$ cat config.mk
export PLATFORM = ihp-sg13g2
export DESIGN_NAME = tim_gp
export DESIGN_NICKNAME = d
export VERILOG_FILES = /design/src/rtl/tim_pkg.sv /design/src/rtl/tim_prescaler.sv /design/src/rtl/tim_gp.sv
export SDC_FILE = /design/constraint.sdc
export NUM_CORES = 1
export LEC_CHECK = 0
export ABC_CLOCK_PERIOD_IN_PS = 2500
export BUFFER_PORTS_ARGS = -buffer_cell sg13g2_buf_2
export CAP_MARGIN = 30
export CORE_UTILIZATION = 40
export CTS_CLUSTER_DIAMETER = 150
export DETAILED_ROUTE_END_ITERATION = 7
export PLACE_DENSITY_LB_ADDON = 0.12
export SYNTH_ARGS = -nofsm -noshare
export SYNTH_HDL_FRONTEND = slang
export SYNTH_SLANG_ARGS = --single-unit
$ cat constraint.sdc
create_clock -name clk -period 2.5 [get_ports clk]
set_clock_uncertainty 0.15 [all_clocks]
set_input_delay 0.375 -clock clk [delete_from_list [all_inputs] [get_ports clk]]
set_output_delay 0.375 -clock clk [all_outputs]
set_load 0.005 [all_outputs]
$ cat src/rtl/tim_pkg.sv
// rtl/tim_pkg.sv - shared types and default widths for the general-purpose timer
// Purpose: counting-mode enum, default parameter values and the mode decoder
//          used by tim_gp.
package tim_pkg;

  typedef enum logic [1:0] {
    TIM_UP     = 2'b00,
    TIM_DOWN   = 2'b01,
    TIM_CENTER = 2'b10
  } tim_mode_e;

  localparam int TIM_CNT_W_DEF  = 16;
  localparam int TIM_PSC_W_DEF  = 16;
  localparam int TIM_NUM_CH_DEF = 2;

  // Encoding 2'b11 is reserved and behaves as edge-up.
  function automatic tim_mode_e tim_decode_mode(input logic [1:0] m);
    case (m)
      2'b01:   return TIM_DOWN;
      2'b10:   return TIM_CENTER;
      default: return TIM_UP;
    endcase
  endfunction

endpackage

$ cat src/rtl/tim_prescaler.sv
// rtl/tim_prescaler.sv - clock prescaler producing the counter tick
// Purpose: divides clk by (psc_sh+1) while running; psc_sh is the shadowed
//          prescaler value, reloaded whenever load is high.
// Ports:
//   clk, rst_n  clock, asynchronous active-low reset
//   run         prescaler advances only when high
//   ug          software update: restarts the division from zero, suppresses tick
//   load        copy psc into the shadow at this edge (update event or ug)
//   psc         prescaler value from the register file
//   tick        single-cycle count-enable for the counter
module tim_prescaler #(
  parameter int PSC_W = 16
) (
  input  logic             clk,
  input  logic             rst_n,
  input  logic             run,
  input  logic             ug,
  input  logic             load,
  input  logic [PSC_W-1:0] psc,
  output logic             tick
);

  logic [PSC_W-1:0] psc_cnt;
  logic [PSC_W-1:0] psc_sh;
  logic             wrap;

  assign wrap = (psc_cnt == psc_sh);
  // ug wins over a coincident tick so the counter only sees the update.
  assign tick = run & ~ug & wrap;

  always_ff @(posedge clk or negedge rst_n) begin
    if (!rst_n) begin
      psc_cnt <= '0;
      psc_sh  <= '0;
    end else begin
      if (load) psc_sh <= psc;
      if (ug) begin
        psc_cnt <= '0;
      end else if (run) begin
        psc_cnt <= wrap ? '0 : psc_cnt + PSC_W'(1);
      end
    end
  end

endmodule

$ cat src/rtl/tim_gp.sv
// rtl/tim_gp.sv - general-purpose timer: up/down/center counting, PWM compare, irq
// Purpose: prescaled counter with auto-reload (optionally shadowed), one-pulse
//          mode, NUM_CH PWM-mode-1 compare channels and sticky interrupt flags.
// Ports:
//   clk, rst_n        clock, asynchronous active-low reset
//   en, mode, opm     enable, counting mode, one-pulse mode
//   arpe, psc, arr    ARR preload enable, prescaler, auto-reload
//   ccr               compare values, channel i at [i*CNT_W +: CNT_W]
//   ug                software update pulse
//   uie, ccie         interrupt enables
//   uif_clr, ccif_clr flag clears
//   cnt, dir_o        counter value and direction (1 = down)
//   ch_out            PWM outputs (high while cnt < ccr)
//   uif, ccif, irq    sticky flags and combined interrupt
module tim_gp
  import tim_pkg::*;
#(
  parameter int CNT_W  = TIM_CNT_W_DEF,
  parameter int PSC_W  = TIM_PSC_W_DEF,
  parameter int NUM_CH = TIM_NUM_CH_DEF
) (
  input  logic                    clk,
  input  logic                    rst_n,
  input  logic                    en,
  input  logic [1:0]              mode,
  input  logic                    opm,
  input  logic                    arpe,
  input  logic [PSC_W-1:0]        psc,
  input  logic [CNT_W-1:0]        arr,
  input  logic [NUM_CH*CNT_W-1:0] ccr,
  input  logic                    ug,
  input  logic                    uie,
  input  logic [NUM_CH-1:0]       ccie,
  input  logic                    uif_clr,
  input  logic [NUM_CH-1:0]       ccif_clr,
  output logic [CNT_W-1:0]        cnt,
  output logic                    dir_o,
  output logic [NUM_CH-1:0]       ch_out,
  output logic                    uif,
  output logic [NUM_CH-1:0]       ccif,
  output logic                    irq
);

  localparam logic [CNT_W-1:0] ONE = CNT_W'(1);

  tim_mode_e        mode_d;
  logic             run, tick, uev, load, cnt_wr, opm_done, dir_nxt;
  logic [CNT_W-1:0] arr_sh, arr_act, cnt_nxt;
  logic [CNT_W-1:0] ccr_sh [NUM_CH];

  assign mode_d  = tim_decode_mode(mode);
  assign run     = en & ~opm_done;
  assign arr_act = arpe ? arr_sh : arr;
  assign load    = ug | uev;
  assign cnt_wr  = ug | tick;
  assign irq     = (uif & uie) | (|(ccif & ccie));

  tim_prescaler #(.PSC_W(PSC_W)) u_psc (
    .clk  (clk),
    .rst_n(rst_n),
    .run  (run),
    .ug   (ug),
    .load (load),
    .psc  (psc),
    .tick (tick)
  );

  always_comb begin
    cnt_nxt = cnt;
    dir_nxt = dir_o;
    uev     = 1'b0;
    if (ug) begin
      // ug reloads from the raw arr input, which is also what the shadow takes.
      cnt_nxt = (mode_d == TIM_DOWN) ? arr : '0;
      dir_nxt = (mode_d == TIM_DOWN);
    end else if (tick) begin
      if (arr_act == '0) begin
        cnt_nxt = '0;
        uev     = 1'b1;
        if (mode_d != TIM_CENTER) dir_nxt = (mode_d == TIM_DOWN);
      end else begin
        case (mode_d)
          TIM_DOWN: begin
            dir_nxt = 1'b1;
            if (cnt == '0) begin
              cnt_nxt = arr_act;
              uev     = 1'b1;
            end else begin
              cnt_nxt = cnt - ONE;
            end
          end
          TIM_CENTER: begin
            if (!dir_o) begin
              if (cnt == arr_act) begin
                cnt_nxt = arr_act - ONE;
                dir_nxt = 1'b1;
                uev     = 1'b1;
              end else begin
                cnt_nxt = cnt + ONE;
              end
            end else if (cnt == '0) begin
              cnt_nxt = ONE;
              dir_nxt = 1'b0;
              uev     = 1'b1;
            end else begin
              cnt_nxt = cnt - ONE;
            end
          end
          default: begin
            // cnt above a lowered ARR runs on and wraps through all-ones.
            dir_nxt = 1'b0;
            if (cnt == arr_act) begin
              cnt_nxt = '0;
              uev     = 1'b1;
            end else begin
              cnt_nxt = cnt + ONE;
            end
          end
        endcase
      end
      // One-pulse in center mode parks at 0 rather than turning around.
      if (uev && opm && mode_d == TIM_CENTER) begin
        cnt_nxt = '0;
        dir_nxt = 1'b0;
      end
    end
  end

  always_ff @(posedge clk or negedge rst_n) begin
    if (!rst_n) begin
      cnt      <= '0;
      dir_o    <= 1'b0;
      uif      <= 1'b0;
      ccif     <= '0;
      ch_out   <= '0;
      opm_done <= 1'b0;
      arr_sh   <= '1;
      for (int i = 0; i < NUM_CH; i++) ccr_sh[i] <= '0;
    end else begin
      cnt   <= cnt_nxt;
      dir_o <= dir_nxt;
      uif   <= (uif & ~uif_clr) | load;
      if (load) arr_sh <= arr;
      for (int i = 0; i < NUM_CH; i++) begin
        ccif[i]   <= (ccif[i] & ~ccif_clr[i]) | (cnt_wr && (cnt_nxt == ccr_sh[i]));
        ch_out[i] <= (cnt_nxt < ccr_sh[i]);
        if (load) ccr_sh[i] <= ccr[i*CNT_W +: CNT_W];
      end
      if (!en) opm_done <= 1'b0;
      else if (uev && opm) opm_done <= 1'b1;
    end
  end

endmodule

==> impl_metrics.ini, run 1 <==
[global_routing]
grt_usage = 0.09821
grt_overflow = 0
grt_pass1_vias = 8157
grt_max_degree = 17
antenna_found_initial = 0
grt_pass1_wl_um = 53920

[timing]
slew_viol_final = 0
rsz0062_at_grt = yes
relSlewSlack = 0.8836
layout_setup_ws_ns = -0.1140
drv_fanout = 1
setup_violations = 4
tightest_slew_ns = 0.2920
setup_tns_ns = -0.3174
fin_crit_sh = 1.046
fmax_ghz = 0.3826
period_needed_ns = 2.614
hold_viol = 0

[placement]
portBuffers = 100
hpwl_um = 29410
placedInstanceArea_um2 = 16870
gp_congestion = 0.5080
place_inst = 1326

[routing]
drtIter0Drc = 463
drc = 0
finalWirelength_um = 35480
avgRoutedWirePerCell_um = 25.84
vias = 8012
firstDrtPassIters = 4
avgViaCountPerCell = 5.835
ant_nets = 0

[worst_hold_path]
min_delay_path_depth = 3
hold_path.startpoint = ccr[27]
holdPathEnd = ccr_sh[11]
hold_path_class = in2reg

[setup_path]
critPathSlowestCell = nor4_2
regToRegStartpoint = u_psc.psc_sh[12]
crit_path_frequent_cell = nor4_2
worstSetupPathType = reg2reg
ff2ff_setup_slack_ns = -0.11
r2r_cells = 17
path_cells = xnor2_1, nand4_1, nor4_2, buf_2, nand2_2, nor4_2, nand2_2, buf_8, buf_1, a221oi_1, buf_2, or2_1, nor4_2, nor4_2, o21ai_1, a221oi_1, a22oi_1
critPathMaxStageDelay_ns = 0.22
crit_path_end_kind = flop
cp.required_ns = 2.54
rr_endpoint = ch_out[1]
arrival_ns = 2.65
worstPathMaxFanout = 5
critPathLaunchType = flop

[logic_synthesis]
syn_nets = 1026
yosysSeqAreaShare = 0.3706
yosys_warnings = 1
synth_common_cells = dfrbpq_1, o21ai_1, nand2_1
yosys.cell_count.top_type = dfrbpq_1
synth_top_area_cell = dfrbpq_1
synth_top_area_frac = 0.3706
synthFlopType = dfrbpq_1
netlist_area_um2 = 13620
ys_ff_latch = 103
synthTopCellsByArea = dfrbpq_1, o21ai_1, xnor2_1
yosys.cell_types.count = 36
syn_area_per_cell_um2 = 14.36
synthCells = 948

[pwr]
vdd_drop_max_mv = 4.716
power.leakage_nw = 1054
p_per_area_nw_per_um2 = 256.9

[cells_and_area]
layout.nets = 1444
drive_gt1_frac = 0.1748
final_cell_count_no_fill = 1373
antennaDiodeCount = 0
syn2layout_area_growth_pct = 32.38
fin_util = 0.5404
n_fill_cell = 1995
fin_area_um2 = 18020

[clocking]
cts_hold_buf = 0
cts_htree_levels = 4
clock-root-buffer = buf_8
cts_buffers = 17
clock_tree.buffer_depth = 2
cts_tree = built
path_clk_slew_ns = 0.03
clock_latency_ns = 0.31
clock_sinks = 103

[floorplan]
rows = 48
io_pins = 101
fp.dieH_um = 219.5
tap_cells = 0
die_w_um = 219.5
start_util = 0.4082
dieArea_um2 = 48180
core-area_um2 = 33360

[status]
violations = max-fanout violations, negative setup slack
outcome = complete, but fails checks

[run]
max-cap-violations = 0
==> worst max-delay path by stage <==
stage	startpoint	end	slack [ns]	depth (start not counted)
final	u_psc.psc_sh[12]	ch_out[1]	-0.11	17
after global routing	u_psc.psc_sh[12]	ch_out[1]	-0.26	17
after CTS	u_psc.psc_sh[12]	ch_out[1]	-0.08	16
after detailed placement	arpe	ch_out[1]	-0.52	18
after global placement	arpe	ch_out[1]	-0.47	19
after floorplan	arpe	ch_out[1]	-0.12	18
==> cell families after synthesis <==
logic type | Yosys count | synth area share
flops | 103 | 0.3706
simple gates | 408 | 0.2772
buf+inv | 123 | 0.07477
mux | 37 | 0.04931
compound gates | 204 | 0.1503
xor+xnor | 73 | 0.07783
==> per-stage QoR <==
stage | worst slack [ns] | hold slack [ns] | power, mW
after global routing | -0.2559 | 0.02371 | 4.797
after CTS | -0.07684 | 0.04852 | 4.649
after floorplan | -0.1214 | 0.1195 | 2.803
after global placement | -0.4710 | 0.1434 | 3.134
after detailed placement | -0.5241 | 0.1527 | 3.139
final | -0.1140 | 0.06780 | 4.631
==> worst max-delay path, delay by kind of cell, from the launching register on <==
kind | cells | cell delay [ns]
and+or+nand+nor | 8 | 1.10
AOI/OAI and AO/OA | 4 | 0.52
buffers and inverters | 4 | 0.43
DFF | 1 | 0.18
xor gates and xnor gates | 1 | 0.13
==> cell usage in the layout (no fill, tap or decap), types with 14 or more instances in the layout <==
cell and n:
buf_1 292, a22oi_1 26, a21oi_1 61, buf_8 22, xor2_1 20, nand4_1 27
nand3_1 29, nor4_2 14, a221oi_1 19, inv_1 53, and2_1 24, buf_16 18
nor3_1 15, nor2_1 74, xnor2_1 53, mux2_1 37, nand2_1 75, and3_1 17
buf_2 155, nor2b_1 19, or2_1 16, o21ai_1 85, nand2b_1 47, dfrbpq_1 98
==> final cells by class <==
| class | count | area (um2) | share of cell area |
|---|---|---|---|
| clock buffers | 17 | 749.3 | 0.04157 |
| clock inverters | 9 | 48.99 | 0.002718 |
| inverters | 44 | 239.5 | 0.01329 |
| multi-input cells | 722 | 7704 | 0.4274 |
| flip-flops and latches | 103 | 5055 | 0.2805 |
| repair buffers | 478 | 4228 | 0.2345 |
==> sequential cells by signal (all words and copies together) (netlist names) <==
register and cells:
ch_out 2, u_psc.psc_sh 16, dir_o 1, cnt 16, ccr_sh 32, uif 1
opm_done 1, arr_sh 16, ccif 2, u_psc.psc_cnt 16
==> per-layer routing <==
metal / global-route usage / routed length [um] / vias up
Metal1: - / - / 4218
Metal2: 0.2420 / 18730 / 3594
Metal3: 0.1583 / 15640 / 198
Metal4: 0.001004 / 1100 / 2
Metal5: 0 / 13 / -
==> power breakdown <==
part	total (mW)	internal [mW]	switching [mW]
Combinational	0.760	0.372	0.388
Clock	1.49	0.971	0.514
Sequential	2.39	2.33	0.0575
==> repair_timing <==
item	4_1_cts	5_1_grt
setup buffers	18	6
endpoints found under the setup margin	4	4
pin swaps	31	13
gates resized for setup	24	12
Note: power is estimated with default switching activity, not from simulation.
==> run 2, diff against run 1 <==
--- a/config.mk
+++ b/config.mk
@@ -12,6 +12,7 @@
 export CTS_CLUSTER_DIAMETER = 150
 export DETAILED_ROUTE_END_ITERATION = 7
 export PLACE_DENSITY_LB_ADDON = 0.12
+export SETUP_SLACK_MARGIN = 0.4
 export SYNTH_ARGS = -nofsm -noshare
 export SYNTH_HDL_FRONTEND = slang
 export SYNTH_SLANG_ARGS = --single-unit
==> impl_metrics.ini, run 2 (synthesis results as in run 1) <==
[status]
outcome = complete, but fails checks
violations = max-fanout violations, negative setup slack

[clocking]
clock_latency_ns = 0.31
cts_htree_levels = 4
clock_sinks = 103
path_clk_slew_ns = 0.03
clock-root-buffer = buf_8
cts_hold_buf = 0
cts_buffers = 17
clock_tree.buffer_depth = 2
cts_tree = built

[setup_path]
crit_buf_inv = 2
crit_path_frequent_cell = a221oi_1
r2r_cells = 15
worstSetupPathType = reg2reg
crit_path_start = u_psc.psc_cnt[5]
crit_path_end = ch_out[1]
ff2ff_setup_slack_ns = -0.20
cp_num_cells = 15
worstPathMaxFanout = 4
crit_path_end_kind = flop
cp.required_ns = 2.52
arrival_ns = 2.73
critPathLaunchType = flop
path_cells = xnor2_1, nand4_1, nor4_2, nand2_2, buf_2, or4_1, a221oi_1, a221oi_1, buf_8, and2_1, or4_1, nor4_2, o21ai_1, a221oi_1, a22oi_1
critPathSlowestCell = or4_1
critPathMaxStageDelay_ns = 0.22
regToRegStartpoint = u_psc.psc_cnt[5]
rr_endpoint = ch_out[1]
path_delay_family = simple AND/OR/NAND/NOR gates

[placement]
portBuffers = 100
place_ws_ns = -0.6345
gp_congestion = 0.5419
hpwl_um = 29150

[timing]
drv_fanout = 1
rsz0062_at_grt = yes
slew_viol_final = 0
relSlewSlack = 0.8830
fmax_ghz = 0.3698
setup_violations = 65
layout_setup_ws_ns = -0.2042
period_needed_ns = 2.704
tightest_slew_ns = 0.2933
hold_viol = 0
fin_crit_sh = 1.082

[global_routing]
grt_max_degree = 17
grt_usage = 0.1011
grt_pass1_wl_um = 55910
grt_overflow = 0
antenna_found_initial = 0
grt_pass1_vias = 8466

[routing]
wl_metal4_um = 1782
metal3_length_um = 16100
ant_nets = 0
drtIter0Drc = 560
firstDrtPassIters = 5
drc = 0
avgRoutedWirePerCell_um = 25.70
vias = 8292
wl_metal2_um = 18670
finalWirelength_um = 36570
avgViaCountPerCell = 5.827

[cells_and_area]
fin_util = 0.5743
antennaDiodeCount = 0
final_cell_mix = buf_1, buf_2, dfrbpq_1, o21ai_1, nor2_1
n_fill_cell = 1877
syn2layout_area_growth_pct = 40.70
layout.nets = 1494
largest_reg_flops = 32
final_common_cell = buf_1
drive_gt1_frac = 0.2143
top_register = ccr_sh

[run]
max-cap-violations = 0

[floorplan]
fp.dieH_um = 219.5
core-area_um2 = 33360
tap_cells = 0
io_pins = 101
dieArea_um2 = 48180
rows = 48
start_util = 0.4082
die_w_um = 219.5

[pwr]
p_per_area_nw_per_um2 = 244.8
power.leakage_nw = 1016
vdd_drop_max_mv = 6.596

[worst_hold_path]
hold_path_class = in2reg
run 2: cell count changes in the layout (fill, tap and decap cells not counted), moves of 4 or more:
cell	previous run	this run
nand2_1	75	64
nor2b_1	19	15
nand2_2	3	14
buf_2	155	160
buf_1	292	316
nor2_1	74	69
nor3_2	6	11
nand2b_2	1	8
nor2b_2	0	4
nor2_2	3	8
buf_16	18	29
nand2b_1	47	40
buf_8	22	31
nor3_1	15	10
run 2: tightest hold or removal path: stages:
cell	delay (ns)
buf_2	0.06
nand2_1	0.03
o21ai_1	0.03
run 2: routing by layer:
layer / part of all wire / GRT usage
Metal5: 0.00041 / 0
Metal4: 0.049 / 0.002830
Metal3: 0.44 / 0.1650
Metal2: 0.51 / 0.2449
run 2: power breakdown:
group	switching, mW	total [mW]	internal, mW
clock network	0.507	1.48	0.970
logic	0.406	0.824	0.418
registers	0.0594	2.39	2.33
run 2: worst min path at each step:
stage          cells after the start  slack, ns       start          to
3_5_place_dp                       2       0.15  arr_sh[14]  arr_sh[14]
2_1_floorplan                      2       0.13    opm_done    opm_done
4_1_cts                            3       0.03     ccr[24]   ccr_sh[8]
6_report                           3       0.08     ccr[24]   ccr_sh[8]
5_1_grt                            3       0.04     ccr[26]  ccr_sh[10]
3_3_place_gp                       2       0.14  arr_sh[14]  arr_sh[14]
run 2: what timing repair did:
item | in CTS | in global routing
pin swaps | 40 | 43
resized for setup | 75 | 67
setup buffers | 72 | 20
endpoints found under the setup margin | 76 | 90
run 2: per-stage QoR:
stage               TNS [ns]  area [um2]  instances  power [mW]  hold WS, ns
global placement      -2.618       16710       1305       3.130       0.1445
CTS                  -0.3432       18620       1403       4.683      0.03197
global route          -12.16       19160       1423       4.867      0.04401
finish                -2.920       19160       1423       4.690      0.07651
floorplan            -0.1718       13840        948       2.813       0.1289
detailed placement    -3.466       16710       1305       3.133       0.1491
run 2: layout make-up:
| class | instances | area, um2 | area share |
|---|---|---|---|
| Clock buffer | 17 | 749.3 | 0.03912 |
| Inverter | 44 | 254.0 | 0.01326 |
| Multi-Input combinational cell | 722 | 7876 | 0.4112 |
| Timing Repair Buffer | 528 | 5173 | 0.2700 |
| Clock inverter | 9 | 48.99 | 0.002557 |
| Sequential cell | 103 | 5055 | 0.2639 |
==> run 3, diff against run 2 <==
--- a/config.mk
+++ b/config.mk
@@ -12,6 +12,7 @@
 export CTS_CLUSTER_DIAMETER = 150
 export DETAILED_ROUTE_END_ITERATION = 7
 export PLACE_DENSITY_LB_ADDON = 0.12
+export REMOVE_ABC_BUFFERS = 1
 export SETUP_SLACK_MARGIN = 0.4
 export SYNTH_ARGS = -nofsm -noshare
 export SYNTH_HDL_FRONTEND = slang
==> impl_metrics.ini, run 3 (synthesis results as in run 1) <==
[floorplan]
io_pins = 101
rows = 48
dieArea_um2 = 48180
core-area_um2 = 33360
die_w_um = 219.5
start_util = 0.4082
tap_cells = 0
fp.dieH_um = 219.5

[setup_path]
critPathMaxStageDelay_ns = 0.29
path_cells = buf_16, buf_16, buf_16, buf_1, nand2b_1, and3_1, nor4_2, buf_2, and4_2, nand4_1, a221oi_1, a221oi_1, buf_8, xnor2_1, nor3_2, nand4_1, or4_1, buf_4, o21ai_1
critPathSlowestCell = or4_1
crit_path_frequent_cell = buf_16
worstSetupPathType = in2reg
critPathLaunchType = primary input
path_delay_family = simple AND/OR/NAND/NOR gates
worstPathMaxFanout = 8
cp.required_ns = 2.52
crit_buf_inv = 7
arrival_ns = 2.81
crit_path_end_kind = flop

[cells_and_area]
multi_input_area_um2 = 7951
syn2layout_area_growth_pct = 43.35
top_register = ccr_sh
final_common_cell = buf_1
drive_gt1_frac = 0.2297
seq_area_um2 = 5069
final_cell_count_no_fill = 1450
layout.nets = 1521
n_fill_cell = 1900
largest_reg_flops = 32
antennaDiodeCount = 0
final_cell_mix = buf_1, buf_2, dfrbpq_1, o21ai_1, nand2_1

[clocking]
clock-root-buffer = buf_8
clock_latency_ns = 0.31
cts_htree_levels = 4
path_clk_slew_ns = 0.03
clock_tree.buffer_depth = 2
clock_sinks = 103
cts_buffers = 17
cts_tree = built

[pwr]
power.total_mw = 4.725
p_int_mw = 3.737
power.leakage_nw = 990.2
p_clk_frac = 0.312
vdd_drop_max_mv = 4.198
power_switching_uw = 987.4
p_per_area_nw_per_um2 = 242.1
p_sw_frac = 0.2089
share_seq_of_total_power = 0.505
p_comb_frac = 0.182

[global_routing]
grt_overflow = 0
grt_usage = 0.1013
grt_max_degree = 17
grt_pass1_wl_um = 56050
grt_pass1_vias = 8477
antenna_found_initial = 0

[routing]
drtIter0Drc = 400
avgRoutedWirePerCell_um = 25.68
drc = 0
vias = 8394
avgViaCountPerCell = 5.789
ant_nets = 0
finalWirelength_um = 37230
firstDrtPassIters = 4

[status]
violations = max-fanout violations, negative setup slack
outcome = complete, but fails checks

[timing]
fmax_ghz = 0.3589
slew_viol_final = 0
setup_violations = 69
hold_viol = 0
tightest_slew_ns = 0.2888
rsz0062_at_grt = yes
layout_setup_ws_ns = -0.2860
drv_fanout = 1
fin_crit_sh = 1.114
relSlewSlack = 0.8848
period_needed_ns = 2.786
whs_ns = 0.07770

[placement]
gp_congestion = 0.5100
hpwl_um = 29620
place_inst = 1339
portBuffers = 100

[run]
max-cap-violations = 0

[worst_hold_path]
hold_path_class = in2reg
## run 3: per-layer routing
| metal | global-route usage | vias up | wire length [um] |
|---|---|---|---|
| Metal1 | - | 4378 | - |
| Metal2 | 0.2416 | 3775 | 18680 |
| Metal3 | 0.1697 | 241 | 16900 |
| Metal4 | 0.0007303 | 0 | 1657 |
| Metal5 | 0 | - | 0 |
## run 3: worst register-to-register path, delay by kind of cell (launching register included)
| kind | cells | stage delay, ns |
|---|---|---|
| buffers and inverters | 3 | 0.36 |
| flip-flops | 1 | 0.18 |
| AO/OA/AOI/OAI | 3 | 0.45 |
| XOR/XNOR | 1 | 0.11 |
| AND/OR/NAND/NOR | 8 | 1.33 |
## run 3: path summary, 6_finish.rpt
check	start	endpoint	slack [ns]	cells past startpoint
max	arpe	ccif[0]	-0.29	19
min	ccr[2]	ccr_sh[18]	0.08	3
max reg2reg	arr_sh[13]	ccif[0]	-0.21	15
min reg2reg	arr_sh[12]	arr_sh[12]	0.15	2
max in group asynchronous	rst_n	cnt[12]	1.29	4
min in group asynchronous	rst_n	u_psc.psc_sh[10]	0.20	1
## run 3: metrics by stage
stage | setup WS, ns | TNS [ns] | cell area, um2 | util
after CTS | -0.1962 | -5.282 | 18680 | 0.5601
after floorplan | -0.7789 | -50.90 | 12840 | -
after global placement | -0.7484 | -7.992 | 16820 | 0.5043
final | -0.2860 | -13.47 | 19520 | 0.5851
after global routing | -0.3769 | -23.28 | 19520 | 0.5851
after detailed placement | -0.9124 | -21.39 | 16830 | 0.5045
## run 3: final cells by class
cell class	instances	area share
repair buffers	555	0.2794
flip-flops and latches	103	0.2597
multi-input cells	722	0.4074
clock buffers	17	0.03839
inverters	44	0.01264
clock inverters	9	0.002510
## run 3: what timing repair did
item	in CTS	in global routing
setup buffers	55	30
pin swaps	38	68
hold buffers	0	0
gates resized for setup	77	102
endpoints found under the setup margin	88	93
## run 3: power by group through the flow
stage          clock network, mW  registers (mW)  logic [mW]
5_1_grt                     1.56            2.40       0.942
2_1_floorplan                  0            2.40       0.373
6_report                    1.48            2.39       0.862
4_1_cts                     1.50            2.38       0.807
3_5_place_dp                   0            2.40       0.743
3_3_place_gp                   0            2.40       0.738
